File: src/rtl/cla_adder_pipe.sv
// cla_adder_pipe: parametrised two-stage pipelined carry-lookahead adder.
//   Stage 1 forms per-bit propagate/generate, group P/G and the group carries
//   from a second-level lookahead. Stage 2 expands each group carry across its
//   bits and forms the sum and the carry out.
//   Flow control is valid/ready on both sides, one add per cycle when unstalled.
// Optional feature: define CLA_OVERFLOW_EN to add the 'ovf' output
// (signed overflow, registered alongside sum/cout).
module cla_adder_pipe #(
  parameter int WIDTH = 8,  // multiple of GROUP, >= GROUP
  parameter int GROUP = 4   // 2..8
) (
  input  logic             clk,
  input  logic             rst,
  input  logic             in_valid,
  output logic             in_ready,
  input  logic [WIDTH-1:0] a,
  input  logic [WIDTH-1:0] b,
  input  logic             cin,
  output logic             out_valid,
  input  logic             out_ready,
  output logic [WIDTH-1:0] sum,
  output logic             cout
`ifdef CLA_OVERFLOW_EN
  ,
  output logic             ovf
`endif
);

  localparam int NG = WIDTH / GROUP;

  // Carry into position n of a (g, p) chain seeded by ci, written as a flat
  // sum of products so the depth does not grow as a ripple.
  function automatic logic cla_carry(input logic [WIDTH-1:0] g,
                                     input logic [WIDTH-1:0] p,
                                     input logic             ci,
                                     input int               n);
    logic c;
    logic term;
    c = ci;
    for (int m = 0; m < n; m++) c = c & p[m];
    for (int j = 0; j < n; j++) begin
      term = g[j];
      for (int m = j + 1; m < n; m++) term = term & p[m];
      c = c | term;
    end
    return c;
  endfunction

  // ---------------------------------------------------------------------
  // Handshake
  // ---------------------------------------------------------------------
  logic s1_valid;
  logic adv2;

  assign adv2     = ~out_valid | out_ready;
  assign in_ready = ~s1_valid | adv2;

  // ---------------------------------------------------------------------
  // Stage 1 combinational: bit p/g, group P/G, group carries
  // ---------------------------------------------------------------------
  logic [WIDTH-1:0] p_in;
  logic [WIDTH-1:0] g_in;
  logic [NG-1:0]    gp_in;
  logic [NG-1:0]    gg_in;
  logic [NG-1:0]    gc_in;

  assign p_in = a ^ b;
  assign g_in = a & b;

  // Group propagate/generate, then the second-level lookahead for group carries.
  always_comb begin
    // NOTE: every variable gets a default before any conditional or looped
    // assignment so no path leaves it holding an old value (no latch).
    gp_in = '0;
    gg_in = '0;
    gc_in = '0;
    for (int k = 0; k < NG; k++) begin
      gp_in[k] = &p_in[k*GROUP +: GROUP];
      gg_in[k] = cla_carry(WIDTH'(g_in[k*GROUP +: GROUP]),
                           WIDTH'(p_in[k*GROUP +: GROUP]), 1'b0, GROUP);
    end
    for (int k = 0; k < NG; k++) begin
      gc_in[k] = cla_carry(WIDTH'(gg_in), WIDTH'(gp_in), cin, k);
    end
  end

  // ---------------------------------------------------------------------
  // Stage 1 registers
  // ---------------------------------------------------------------------
  logic [WIDTH-1:0] s1_p;
  logic [WIDTH-1:0] s1_g;
  logic [NG-1:0]    s1_gp;
  logic [NG-1:0]    s1_gg;
  logic [NG-1:0]    s1_gc;
  logic             s1_cin;

  // Capture a new operand set whenever stage 1 is free to move.
  always_ff @(posedge clk or posedge rst) begin
    // NOTE: clocked state uses non-blocking assignments so every register
    // samples pre-edge values regardless of block evaluation order.
    if (rst) begin
      s1_valid <= 1'b0;
      s1_p     <= '0;
      s1_g     <= '0;
      s1_gp    <= '0;
      s1_gg    <= '0;
      s1_gc    <= '0;
      s1_cin   <= 1'b0;
    end else if (in_ready) begin
      s1_valid <= in_valid;
      if (in_valid) begin
        s1_p   <= p_in;
        s1_g   <= g_in;
        s1_gp  <= gp_in;
        s1_gg  <= gg_in;
        s1_gc  <= gc_in;
        s1_cin <= cin;
      end
    end
  end

  // ---------------------------------------------------------------------
  // Stage 2 combinational: in-group lookahead and word carry out
  // ---------------------------------------------------------------------
  logic [WIDTH-1:0] sum_nxt;
  logic             cout_nxt;
  logic             c_bit;

  // Expand each registered group carry across its bits; word carry out from group P/G.
  always_comb begin
    sum_nxt = '0;
    c_bit   = 1'b0;
    for (int k = 0; k < NG; k++) begin
      for (int i = 0; i < GROUP; i++) begin
        c_bit = cla_carry(WIDTH'(s1_g[k*GROUP +: GROUP]),
                          WIDTH'(s1_p[k*GROUP +: GROUP]), s1_gc[k], i);
        sum_nxt[k*GROUP + i] = s1_p[k*GROUP + i] ^ c_bit;
      end
    end
    cout_nxt = cla_carry(WIDTH'(s1_gg), WIDTH'(s1_gp), s1_cin, NG);
  end

`ifdef CLA_OVERFLOW_EN
  // Carry into the sign bit, for signed overflow detection.
  logic msb_c;
  assign msb_c = cla_carry(WIDTH'(s1_g[WIDTH-GROUP +: GROUP]),
                           WIDTH'(s1_p[WIDTH-GROUP +: GROUP]),
                           s1_gc[NG-1], GROUP - 1);
`endif

  // ---------------------------------------------------------------------
  // Stage 2 registers / outputs
  // ---------------------------------------------------------------------
  // Load the result when the consumer side can move; hold everything while stalled.
  always_ff @(posedge clk or posedge rst) begin
    if (rst) begin
      out_valid <= 1'b0;
      sum       <= '0;
      cout      <= 1'b0;
`ifdef CLA_OVERFLOW_EN
      ovf       <= 1'b0;
`endif
    end else if (adv2) begin
      out_valid <= s1_valid;
      if (s1_valid) begin
        sum  <= sum_nxt;
        cout <= cout_nxt;
`ifdef CLA_OVERFLOW_EN
        ovf  <= msb_c ^ cout_nxt;
`endif
      end
    end
  end

endmodule

File: config.mk
export PLATFORM = ihp-sg13g2
export DESIGN_NAME = cla_adder_pipe
export DESIGN_NICKNAME = d
export VERILOG_FILES = /design/src/rtl/cla_adder_pipe.sv
export SDC_FILE = /design/constraint.sdc
export NUM_CORES = 1
export LEC_CHECK = 0
export BUFFER_PORTS_ARGS = -buffer_cell sg13g2_buf_2
export CORE_ASPECT_RATIO = 1.4
export CORE_MARGIN = 25
export CORE_UTILIZATION = 40
export DETAILED_ROUTE_END_ITERATION = 8
export GPL_TIMING_DRIVEN = 0
export SYNTH_ARGS = -nofsm -noshare
export SYNTH_HDL_FRONTEND = slang
export SYNTH_SLANG_ARGS = --single-unit
File: constraint.sdc
create_clock -name clk -period 2.2 [get_ports clk]
set_input_delay 0.22 -clock clk [delete_from_list [all_inputs] [get_ports clk]]
set_output_delay 0.22 -clock clk [all_outputs]
set_load 0.05 [all_outputs]
Word-level counts from Yosys, hierarchy flattened
Index checks and enable logic that the tools add are counted.
{"block": "totals", "regBits": 33, "input_bits": 21}
{"block": "classes", "bitwise_logic": 63, "n_reduce_logical": 4}
{"cell": "1-bit AND", "n": 28}
{"cell": "1-bit OR", "n": 23}
{"cell": "8-bit AND", "n": 1}
{"cell": "4-bit AND reduction", "n": 2}
{"cell": "1-bit bitwise XOR", "n": 8}
{"cell": "8-bit bitwise XOR", "n": 1}
{"cell": "2-bit AND reduction", "n": 2}
{"cell": "1-bit NOT", "n": 2}

Logic depth before layout (Yosys ltp)
Gate-level depths: netlist (run 1).
{"block": "depth", "word_depth": 8, "ltp_mapped": 6, "mapped_depth_nobuf": 4}

Worst setup path before layout (run 1)
OpenSTA, ideal clock, no wires.
{"block": "synth_timing", "kind": "reg-to-reg", "from": "register out_valid", "to": "register s1_p[5]", "setup_time_ps": 123, "t_arrival_ps": 1239, "slack_ps": 838, "path_stages_with_launch": 5, "period_less_slack_ps": 1362, "cell_sequence": "dfrbpq_1 -> nand3b_1 -> nand2_2 -> buf_8 -> mux2_2"}
{"block": "synth_via", "elab_chain_cells": 4}
{"element": "start, declared", "line": "19", "source": "output logic out_valid,"}
{"element": "start signal, assigned", "line": "164", "source": "out_valid <= s1_valid;"}
{"element": "1-bit NOT", "line": "55", "source": "assign adv2 = ~out_valid | out_ready;"}
{"element": "1-bit OR", "line": "55"}
{"element": "1-bit OR", "line": "56", "source": "assign in_ready = ~s1_valid | adv2;"}
{"element": "net in_ready", "line": "15", "source": "output logic in_ready,"}
{"element": "2-bit AND reduction (no line)"}
{"element": "end signal, assigned", "line": "112", "source": "s1_p <= p_in;"}
{"element": "end, declared", "line": "90", "source": "logic [WIDTH-1:0] s1_p;"}
The timed path passes the listed nets, and every way through them passes these cells.
A chain may end at the register's enable or synchronous reset.

Final worst setup path (run 1)
{"block": "layout_timing", "from": "register s1_valid", "to": "register s1_g[5]"}
{"block": "layout_via", "elab_chain_cells": 3}
{"element": "start, declared", "line": "52", "source": "logic s1_valid;"}
{"element": "start signal, assigned", "line": "110", "source": "s1_valid <= in_valid;"}
{"element": "1-bit NOT", "line": "56"}
{"element": "1-bit OR", "line": "56"}
{"element": "2-bit AND reduction (no line)"}
{"element": "end signal, assigned", "line": "113", "source": "s1_g <= g_in;"}
{"element": "end, declared", "line": "91", "source": "logic [WIDTH-1:0] s1_g;"}
No other way between the ends.

==> run_results.csv, run 1 <==
group,metric,value,unit
floorplanning,core_area,0.00698,mm^2
logic_synthesis,synth_warnings,1,
logic_synthesis,ys_ff_latch,31,
pwr,internal_power,1160,uW
cells_and_area,layout.nets,234,
cts,clk-insertion-delay-late,0.21,ns
timing,setup_tns,0,ns
cells_and_area,diodes,0,
cts,clk_pin_slew_worst_paths,0.04,ns
cts,cts.sink_count,31,
logic_synthesis,ys_seq_area_share,53.0,%
route,post_drt_wl_per_cell,25.5,um
timing,drv_fanout,0,
grt,grt-ovfl-total,0,
route,metal3WireLength,2090,um
timing,slew_violations,0,
floorplanning,dieArea,0.0182,mm^2
logic_synthesis,synthDistinctLibCells,25,
run_status,outcome,"finished clean",
min_path,hp-class,"primary input to flop",
cts,cts_inserted_buffers,9,
worst_setup_path,crit_start,"s1_valid",
route,vias,1307,
logic_synthesis,yosysTopAreaCellShare,53.0,%
logic_synthesis,syn_area,0.00286,mm^2
cts,postCtsSetupRepairBufs,0,
placed_design,dp_cells,202,
grt,grt_max_degree,9,
placed_design,portBuffers,31,
pwr,p_sw_share,24.1,%
pwr,power_density,456,mW/mm^2
cells_and_area,syn_to_final_growth,17.4,%
route,post-route-drc-count,0,
route,routed_wl,5410,um
grt,grt_usage,4.41,%
floorplanning,rows,26,
pwr,p_clk_share,18.1,%
cells_and_area,finalNonFillerCells,212,
floorplanning,start_util,41.0,%
timing,post-route-min-period,1.47,ns
cts,cts_root_buf,"buf_4",
worst_setup_path,reg2reg_slack,0.73,ns
worst_setup_path,worstPathArrival,1.56,ns
floorplanning,die-height,150,um
grt,grt_pass1_vias,1304,
cts,tritoncts,"done",
worst_setup_path,worstPathMaxFanout,8,
timing,clock.fmax,679,MHz
logic_synthesis,syn_area_per_cell,17.9,um^2
pwr,netSwitchingPower,369,uW
floorplanning,die_w,122,um
timing,skew,0.00275,ns
floorplanning,ios,32,
grt,grt_pass1_wl,8460,um
logic_synthesis,synth_area_leader_cell,"dfrbpq_1",
route,dr_wl_metal4,104,um
pwr,combinationalPowerShare,21.1,%
worst_setup_path,rr_startpoint,"s1_valid",
cts,cts_buffer_depth,2,
route,drtAntennaViolNets,0,
pwr,vdd_drop_max,2.06,mV
route,drtPass1Iterations,4,
timing,rsz0062_at_grt,"no",
cts,holdBufCountCts,0,
timing,worstMarginPinSlew,0.330,ns
timing,final-hold-violation-count,0,
worst_setup_path,r2r_end,"s1_g[5]",
cells_and_area,final.fill_count,425,
cells_and_area,drive_above_1_share,23.6,%
floorplanning,tapCellCount,0,
logic_synthesis,syn-num-nets,181,
logic_synthesis,synth.top_cells.by_area,"dfrbpq_1 (53%), nand2_1 (8.4%), o21ai_1 (7.6%)",
timing,period_share,67.0,%
placed_design,place_congestion,0.494,
route,drt-vias-per-instance,6.17,
cts,cts-resized-gates,0,
worst_setup_path,ff2ff_path_depth,8,
worst_setup_path,crit_required,2.29,ns
logic_synthesis,syn_inst,160,
pwr,p_leak,0.242,uW
cts,htreeDepth,3,
worst_setup_path,worst_setup_path_start_kind,"flop",
placed_design,dp.final_hpwl,4440,um
worst_setup_path,endpoint_kind,"flop",
run,maxCapViolCount,0,
timing,finalSetupViolations,0,
pwr,seqPwrFrac,60.8,%
worst_setup_path,crit_end,"s1_g[5]",
route,drt_iter0_drc,115,
worst_setup_path,critPathKind,"flop to flop",
timing,relSlewSlack,86.9,%
route,metal2_length,3210,um
grt,antenna_found_initial,0,
-- Yosys cell counts (all sizes together) --
cell type and number:
nor4 4, a22oi 1, and3 1, and2 1
or4 2, nand2 35, nand3b 1, a221oi 3
mux2 3, a21o 4, dfrbpq 31, a21oi 7
xnor2 10, xor2 4, buf 5, nand2b 2
inv 9, nand3 2, nand4 4, nor2 6
o21ai 24, nor2b 1
-- area by class of cell --
type / instances / area, um^2 / share of cell area (%)
Buffer: 5 / 147 / 4.37
Clock buffer: 9 / 131 / 3.89
Clock inverter: 1 / 5.44 / 0.162
Inverter: 9 / 49.0 / 1.46
Multi-Input combinational cell: 115 / 1150 / 34.2
Sequential cell: 31 / 1520 / 45.2
Timing Repair Buffer: 42 / 361 / 10.7
-- layer usage --
metal,GRT usage [%],part of all wire [%],up-vias
Metal3,5.85,39,20
Metal4,0,1.9,0
Metal2,12.6,59,607
Metal1,-,-,680
Metal5,0,0,-
-- power by group through the flow --
stage | Clock (uW) | Combinational (uW) | Sequential [uW]
CTS | 285 | 328 | 932
finish | 277 | 323 | 932
global placement | 0 | 314 | 937
detailed placement | 0 | 327 | 940
floorplan | 0 | 138 | 1020
global route | 312 | 353 | 939
-- state kept, by name, summed over array words and instances (netlist names) --
| signal | cells |
|---|---|
| s1_p | 8 |
| sum | 8 |
| s1_g | 6 |
| s1_gc | 2 |
| s1_gg | 2 |
| s1_gp | 2 |
| cout | 1 |
| out_valid | 1 |
| s1_valid | 1 |
-- cells in the final DEF, fill, tap and decap left out, types with 4 or more instances in the layout --
cell and instances:
o21ai_1 24, inv_1 10, nand2_1 33, buf_1 11, nand4_1 4, a21oi_1 7
xor2_1 4, nor4_1 4, xnor2_1 10, dfrbpq_1 31, nor2_1 6, buf_4 9
buf_2 32, a21o_1 4
-- critical path, stage by stage, from the launching register on --
cell and delay [ns]:
dfrbpq_1 0.23, nand3b_1 0.21, nand2_2 0.08, buf_8 0.08, buf_1 0.27, buf_16 0.16
buf_1 0.17, nand2_1 0.09, o21ai_1 0.05
-- cell families (layout without fill, tap and decap cells) --
family                    Yosys count  in the layout  synth area share, %
xor gates and xnor gates           14             14                 7.09
muxes                               3              3                 2.09
AOI/OAI and AO/OA                  39             39                 13.5
buffers and inverters              14             66                 6.84
DFF                                31             31                 53.0
and+or+nand+nor                    59             59                 17.5
-- stage by stage --
step	power [uW]	setup slack, ns	cell area (um^2)	hold WS [ns]	util, %
finish	1530	0.726	3360	0.185	48.2
global placement	1250	0.984	3150	0.273	45.1
global route	1600	0.624	3360	0.161	48.2
floorplan	1160	0.838	2860	0.261	-
detailed placement	1270	0.681	3230	0.278	46.2
CTS	1550	0.722	3360	0.173	48.2
-- how the worst min path moves through the flow --
stage,startpoint,to,slack (ns),cells past startpoint
after floorplan,s1_g[4],s1_g[4],0.26,2
after global placement,sum[0],sum[0],0.27,2
after detailed placement,s1_p[2],s1_p[2],0.28,2
after CTS,in_valid,s1_valid,0.17,2
after global routing,in_valid,s1_valid,0.16,2
final,in_valid,s1_valid,0.18,2
(Power assumes the default switching activity.)
==> run 2: changes to the inputs <==
==> constraint.sdc (replaced) <==
create_clock -name clk -period 1.5 [get_ports clk]
set_input_delay 0.15 -clock clk [delete_from_list [all_inputs] [get_ports clk]]
set_output_delay 0.15 -clock clk [all_outputs]
set_load 0.05 [all_outputs]
==> run_results.csv, run 2 (synthesis results as in run 1) <==
group,metric,value,unit
grt,antenna_found_initial,0,
floorplanning,dieArea,0.0182,mm^2
grt,grt-ovfl-total,0,
timing,clock.fmax,752,MHz
cts,cts_root_buf,"buf_4",
floorplanning,die_w,122,um
cells_and_area,postLayoutCoreUtil,48.2,%
worst_setup_path,critPathKind,"flop to flop",
pwr,p_leak,0.242,uW
route,drt_iter0_drc,113,
worst_setup_path,crit_required,1.58,ns
timing,rsz0062_at_grt,"no",
floorplanning,ios,32,
run,maxCapViolCount,0,
route,drtAntennaViolNets,0,
floorplanning,rows,26,
cells_and_area,layout.nets,234,
cts,tritoncts,"done",
route,drtPass1Iterations,4,
route,routed_wl,5390,um
cells_and_area,diodes,0,
grt,grt_pass1_vias,1304,
cts,clk-insertion-delay-late,0.21,ns
floorplanning,die-height,150,um
cells_and_area,final_cell_mix,"buf_2 (33), nand2_1 (33), dfrbpq_1 (31)",
cells_and_area,syn_to_final_growth,17.4,%
cells_and_area,drive_above_1_share,24.1,%
grt,grt_pass1_wl,8460,um
floorplanning,tapCellCount,0,
placed_design,portBuffers,31,
worst_setup_path,worstPathMaxFanout,8,
cells_and_area,multi_input_area,0.00115,mm^2
timing,slew_violations,0,
route,post_drt_wl_per_cell,25.4,um
grt,grt_usage,4.41,%
cts,cts_inserted_buffers,9,
pwr,power_density,668,mW/mm^2
timing,skew,0.00276,ns
timing,drv_fanout,0,
cells_and_area,regArea,0.00152,mm^2
min_path,hp-class,"primary input to flop",
timing,setup_tns,0,ns
timing,relSlewSlack,90.7,%
floorplanning,start_util,41.0,%
pwr,vdd_drop_max,3.02,mV
timing,post-route-min-period,1.33,ns
worst_setup_path,worstPathArrival,1.41,ns
timing,worstMarginPinSlew,0.233,ns
cells_and_area,final.fill_count,424,
cells_and_area,top_regs,"s1_p (8), sum (8), s1_g (6)",
cts,htreeDepth,3,
cts,cts_buffer_depth,2,
timing,period_share,88.6,%
route,post-route-drc-count,0,
timing,final-hold-violation-count,0,
run_status,outcome,"finished clean",
route,drt-vias-per-instance,6.13,
placed_design,place_congestion,0.494,
route,vias,1300,
placed_design,dp.final_hpwl,4440,um
grt,grt_max_degree,9,
worst_setup_path,endpoint_kind,"flop",
cts,clk_pin_slew_worst_paths,0.04,ns
floorplanning,core_area,0.00698,mm^2
cts,cts.sink_count,31,
timing,finalSetupViolations,0,
worst_setup_path,worst_setup_path_start_kind,"flop",
==> run 2: cell types whose count changed in the layout (fill, tap and decap cells not counted) <==
| cell | previous run | this run |
|---|---|---|
| buf_2 | 32 | 33 |
| buf_1 | 11 | 10 |
==> run 2: worst max-delay path, stage by stage (launching register included) <==
cell,delay (ns)
dfrbpq_1,0.23
nand3b_1,0.21
nand2_2,0.08
buf_8,0.08
buf_2,0.17
buf_16,0.12
buf_1,0.17
nand2_1,0.09
o21ai_1,0.04
==> run 2: repair_timing <==
item                       CTS  global route
setup buffers                0             0
hold buffers                 0             0
setup endpoints to repair    0            14
gates resized for setup      0             1
==> run 2: final timing paths <==
path | end | depth (start not counted) | start | slack, ns
setup reg to reg | s1_gg[1] | 8 | s1_valid | 0.17
min in group asynchronous | sum[3] | 3 | rst | 0.28
hold reg to reg | s1_p[2] | 2 | s1_p[2] | 0.29
hold / removal | s1_valid | 2 | in_valid | 0.11
setup / recovery | s1_gg[1] | 8 | s1_valid | 0.17
max in group asynchronous | s1_g[1] | 5 | rst | 0.65
==> run 2: layer usage <==
| layer | track usage (%) | routed length [um] | vias up |
|---|---|---|---|
| Metal5 | 0 | 0 | - |
| Metal4 | 0 | 89 | 0 |
| Metal3 | 5.85 | 2100 | 18 |
| Metal2 | 12.6 | 3210 | 602 |
| Metal1 | - | - | 680 |
==> run 2: metrics by stage <==
| step | cells | setup WS (ns) | hold WS [ns] | power [uW] | area (um^2) |
|---|---|---|---|---|---|
| floorplan | 160 | 0.138 | 0.247 | 1700 | 2860 |
| global placement | 191 | 0.354 | 0.273 | 1830 | 3150 |
| detailed placement | 202 | 0.0484 | 0.278 | 1860 | 3230 |
| CTS | 212 | 0.0216 | 0.103 | 2270 | 3360 |
| global route | 212 | 0.0793 | 0.0910 | 2350 | 3360 |
| finish | 212 | 0.170 | 0.114 | 2250 | 3360 |
==> run 2: power breakdown <==
| part | total [uW] | internal [uW] | switching [uW] |
|---|---|---|---|
| logic | 474 | 175 | 299 |
| clock network | 406 | 221 | 185 |
| registers | 1370 | 1310 | 56.6 |
| total | 2250 | 1710 | 541 |
==> run 2: final cells by class <==
cell class                 instances  area share, %
sequential                        31           45.1
multi-input combinational        115           34.2
timing repair buffer              42           10.8
buffer                             5           4.37
clock buffer                       9           3.88
inverter                           9           1.46
clock inverter                     1          0.162
==> run 3: changes to the inputs <==
--- a/config.mk
+++ b/config.mk
@@ -11,6 +11,7 @@
 export CORE_UTILIZATION = 40
 export DETAILED_ROUTE_END_ITERATION = 8
 export GPL_TIMING_DRIVEN = 0
+export MAX_ROUTING_LAYER = Metal4
 export SYNTH_ARGS = -nofsm -noshare
 export SYNTH_HDL_FRONTEND = slang
 export SYNTH_SLANG_ARGS = --single-unit
==> run_results.csv, run 3 (synthesis results as in run 1) <==
group,metric,value,unit
timing,slew_violations,0,
cells_and_area,syn_to_final_growth,17.4,%
pwr,p_leak,0.242,uW
timing,clock.fmax,750,MHz
route,metal2_length,3260,um
cells_and_area,diodes,0,
floorplanning,die-height,150,um
cts,postCtsSetupRepairBufs,0,
pwr,vdd_drop_max,3.01,mV
pwr,combinationalPowerShare,21.1,%
worst_setup_path,worst_setup_path_start_kind,"flop",
route,dr_wl_metal4,52,um
cells_and_area,final.fill_count,424,
placed_design,place_congestion,0.609,
timing,skew,0.00402,ns
grt,grt_usage,6.15,%
grt,grt-ovfl-total,0,
timing,timing.hold.ws,0.114,ns
cells_and_area,drive_above_1_share,24.1,%
cells_and_area,top_regs,"s1_p (8), sum (8), s1_g (6)",
cts,tritoncts,"done",
timing,rsz0062_at_grt,"no",
worst_setup_path,ff2ff_path_depth,8,
min_path,min_to,"s1_valid",
cts,cts_inserted_buffers,9,
pwr,netSwitchingPower,543,uW
placed_design,placed_area,0.00323,mm^2
worst_setup_path,worstPathMaxFanout,8,
cts,holdBufCountCts,0,
worst_setup_path,reg2reg_slack,0.17,ns
pwr,internal_power,1710,uW
worst_setup_path,r2r_end,"s1_gg[1]",
placed_design,portBuffers,31,
cts,cts_buffer_depth,2,
route,routed_wl,5400,um
timing,post-route-min-period,1.33,ns
run,maxCapViolCount,0,
cells_and_area,final_cell_mix,"buf_2 (33), nand2_1 (33), dfrbpq_1 (31)",
floorplanning,rows,26,
grt,antenna_found_initial,0,
cts,clk-insertion-delay-late,0.22,ns
worst_setup_path,worstPathArrival,1.42,ns
route,drtPass1Iterations,4,
grt,grt_max_degree,9,
cts,cts-resized-gates,0,
timing,drv_fanout,0,
cells_and_area,multi_input_area,0.00115,mm^2
cells_and_area,finalNonFillerCells,212,
grt,grt_pass1_vias,1313,
route,drt_iter0_drc,87,
timing,period_share,88.9,%
route,routed.top_layer,"Metal4",
floorplanning,core_area,0.00698,mm^2
cells_and_area,layout.nets,234,
pwr,power_density,668,mW/mm^2
timing,relSlewSlack,90.3,%
timing,finalSetupViolations,0,
min_path,worstHoldPathCells,2,
worst_setup_path,endpoint_kind,"flop",
worst_setup_path,crit_required,1.58,ns
route,metal3WireLength,2090,um
worst_setup_path,rr_startpoint,"s1_valid",
timing,final-hold-violation-count,0,
min_path,hold_start,"in_valid",
floorplanning,tapCellCount,0,
floorplanning,ios,32,
worst_setup_path,slowest_delay,0.23,ns
placed_design,dp.final_hpwl,4440,um
route,drtAntennaViolNets,0,
route,post_drt_wl_per_cell,25.5,um
timing,setup_tns,0,ns
cts,cts.sink_count,31,
route,vias,1305,
pwr,p_clk_share,18.2,%
cts,htreeDepth,3,
grt,grt_pass1_wl,8480,um
floorplanning,dieArea,0.0182,mm^2
worst_setup_path,cp_cell_sequence,"nand3b_1 -> nand2_2 -> buf_8 -> buf_2 -> buf_16 -> buf_1 -> nand2_1 -> o21ai_1",
timing,worstMarginPinSlew,0.244,ns
worst_setup_path,critPathSlowestCell,"dfrbpq_1",
cts,cts_root_buf,"buf_4",
pwr,seqPwrFrac,60.8,%
route,post-route-drc-count,0,
route,drt-vias-per-instance,6.16,
cells_and_area,regArea,0.00152,mm^2
worst_setup_path,critPathKind,"flop to flop",
placed_design,dp_cells,202,
floorplanning,die_w,122,um
pwr,p_sw_share,24.2,%
min_path,hp-class,"primary input to flop",
cts,clk_pin_slew_worst_paths,0.04,ns
cells_and_area,design_area,0.00336,mm^2
floorplanning,start_util,41.0,%
run_status,outcome,"finished clean",
## run 3: worst max-delay path: cells and delay by family, from the launching register on
family / cells / cell delay [ns]
DFF: 1 / 0.23
AOI/OAI and AO/OA: 1 / 0.04
buffers and inverters: 4 / 0.54
and+or+nand+nor: 3 / 0.38
## run 3: worst max-delay path by stage
stage,from,end,slack (ns),cells past startpoint
final,s1_valid,s1_gg[1],0.17,8
after global routing,s1_valid,s1_g[0],0.07,8
after CTS,s1_valid,s1_gg[1],0.02,8
after floorplan,out_valid,s1_p[5],0.14,4
after detailed placement,s1_valid,s1_p[1],0.05,8
after global placement,rst,s1_g[1],0.35,2
## run 3: layout make-up
type,instances,area share [%]
plain buffers,5,4.37
clock buffers,9,3.88
clock inverters,1,0.162
inverters,9,1.46
multi-input cells,115,34.2
flip-flops and latches,31,45.1
repair buffers,42,10.8
## run 3: power by group through the flow
stage	Combinational, uW	Clock (uW)	Sequential [uW]
floorplan	202	0	1500
global placement	461	0	1370
detailed placement	480	0	1380
CTS	481	419	1370
global route	517	460	1380
finish	473	409	1370
## run 3: metal layers
layer	track usage [%]	vias up
Metal2	12.8	609
Metal3	5.79	16
Metal1	-	680
Metal5	-	-
Metal4	0	0
## run 3: through the flow
| stage | setup WS (ns) | power [uW] | util [%] |
|---|---|---|---|
| 2_1_floorplan | 0.138 | 1700 | - |
| 3_3_place_gp | 0.354 | 1830 | 45.1 |
| 3_5_place_dp | 0.0484 | 1860 | 46.2 |
| 4_1_cts | 0.0216 | 2270 | 48.2 |
| 5_1_grt | 0.0737 | 2350 | 48.2 |
| 6_report | 0.167 | 2250 | 48.2 |
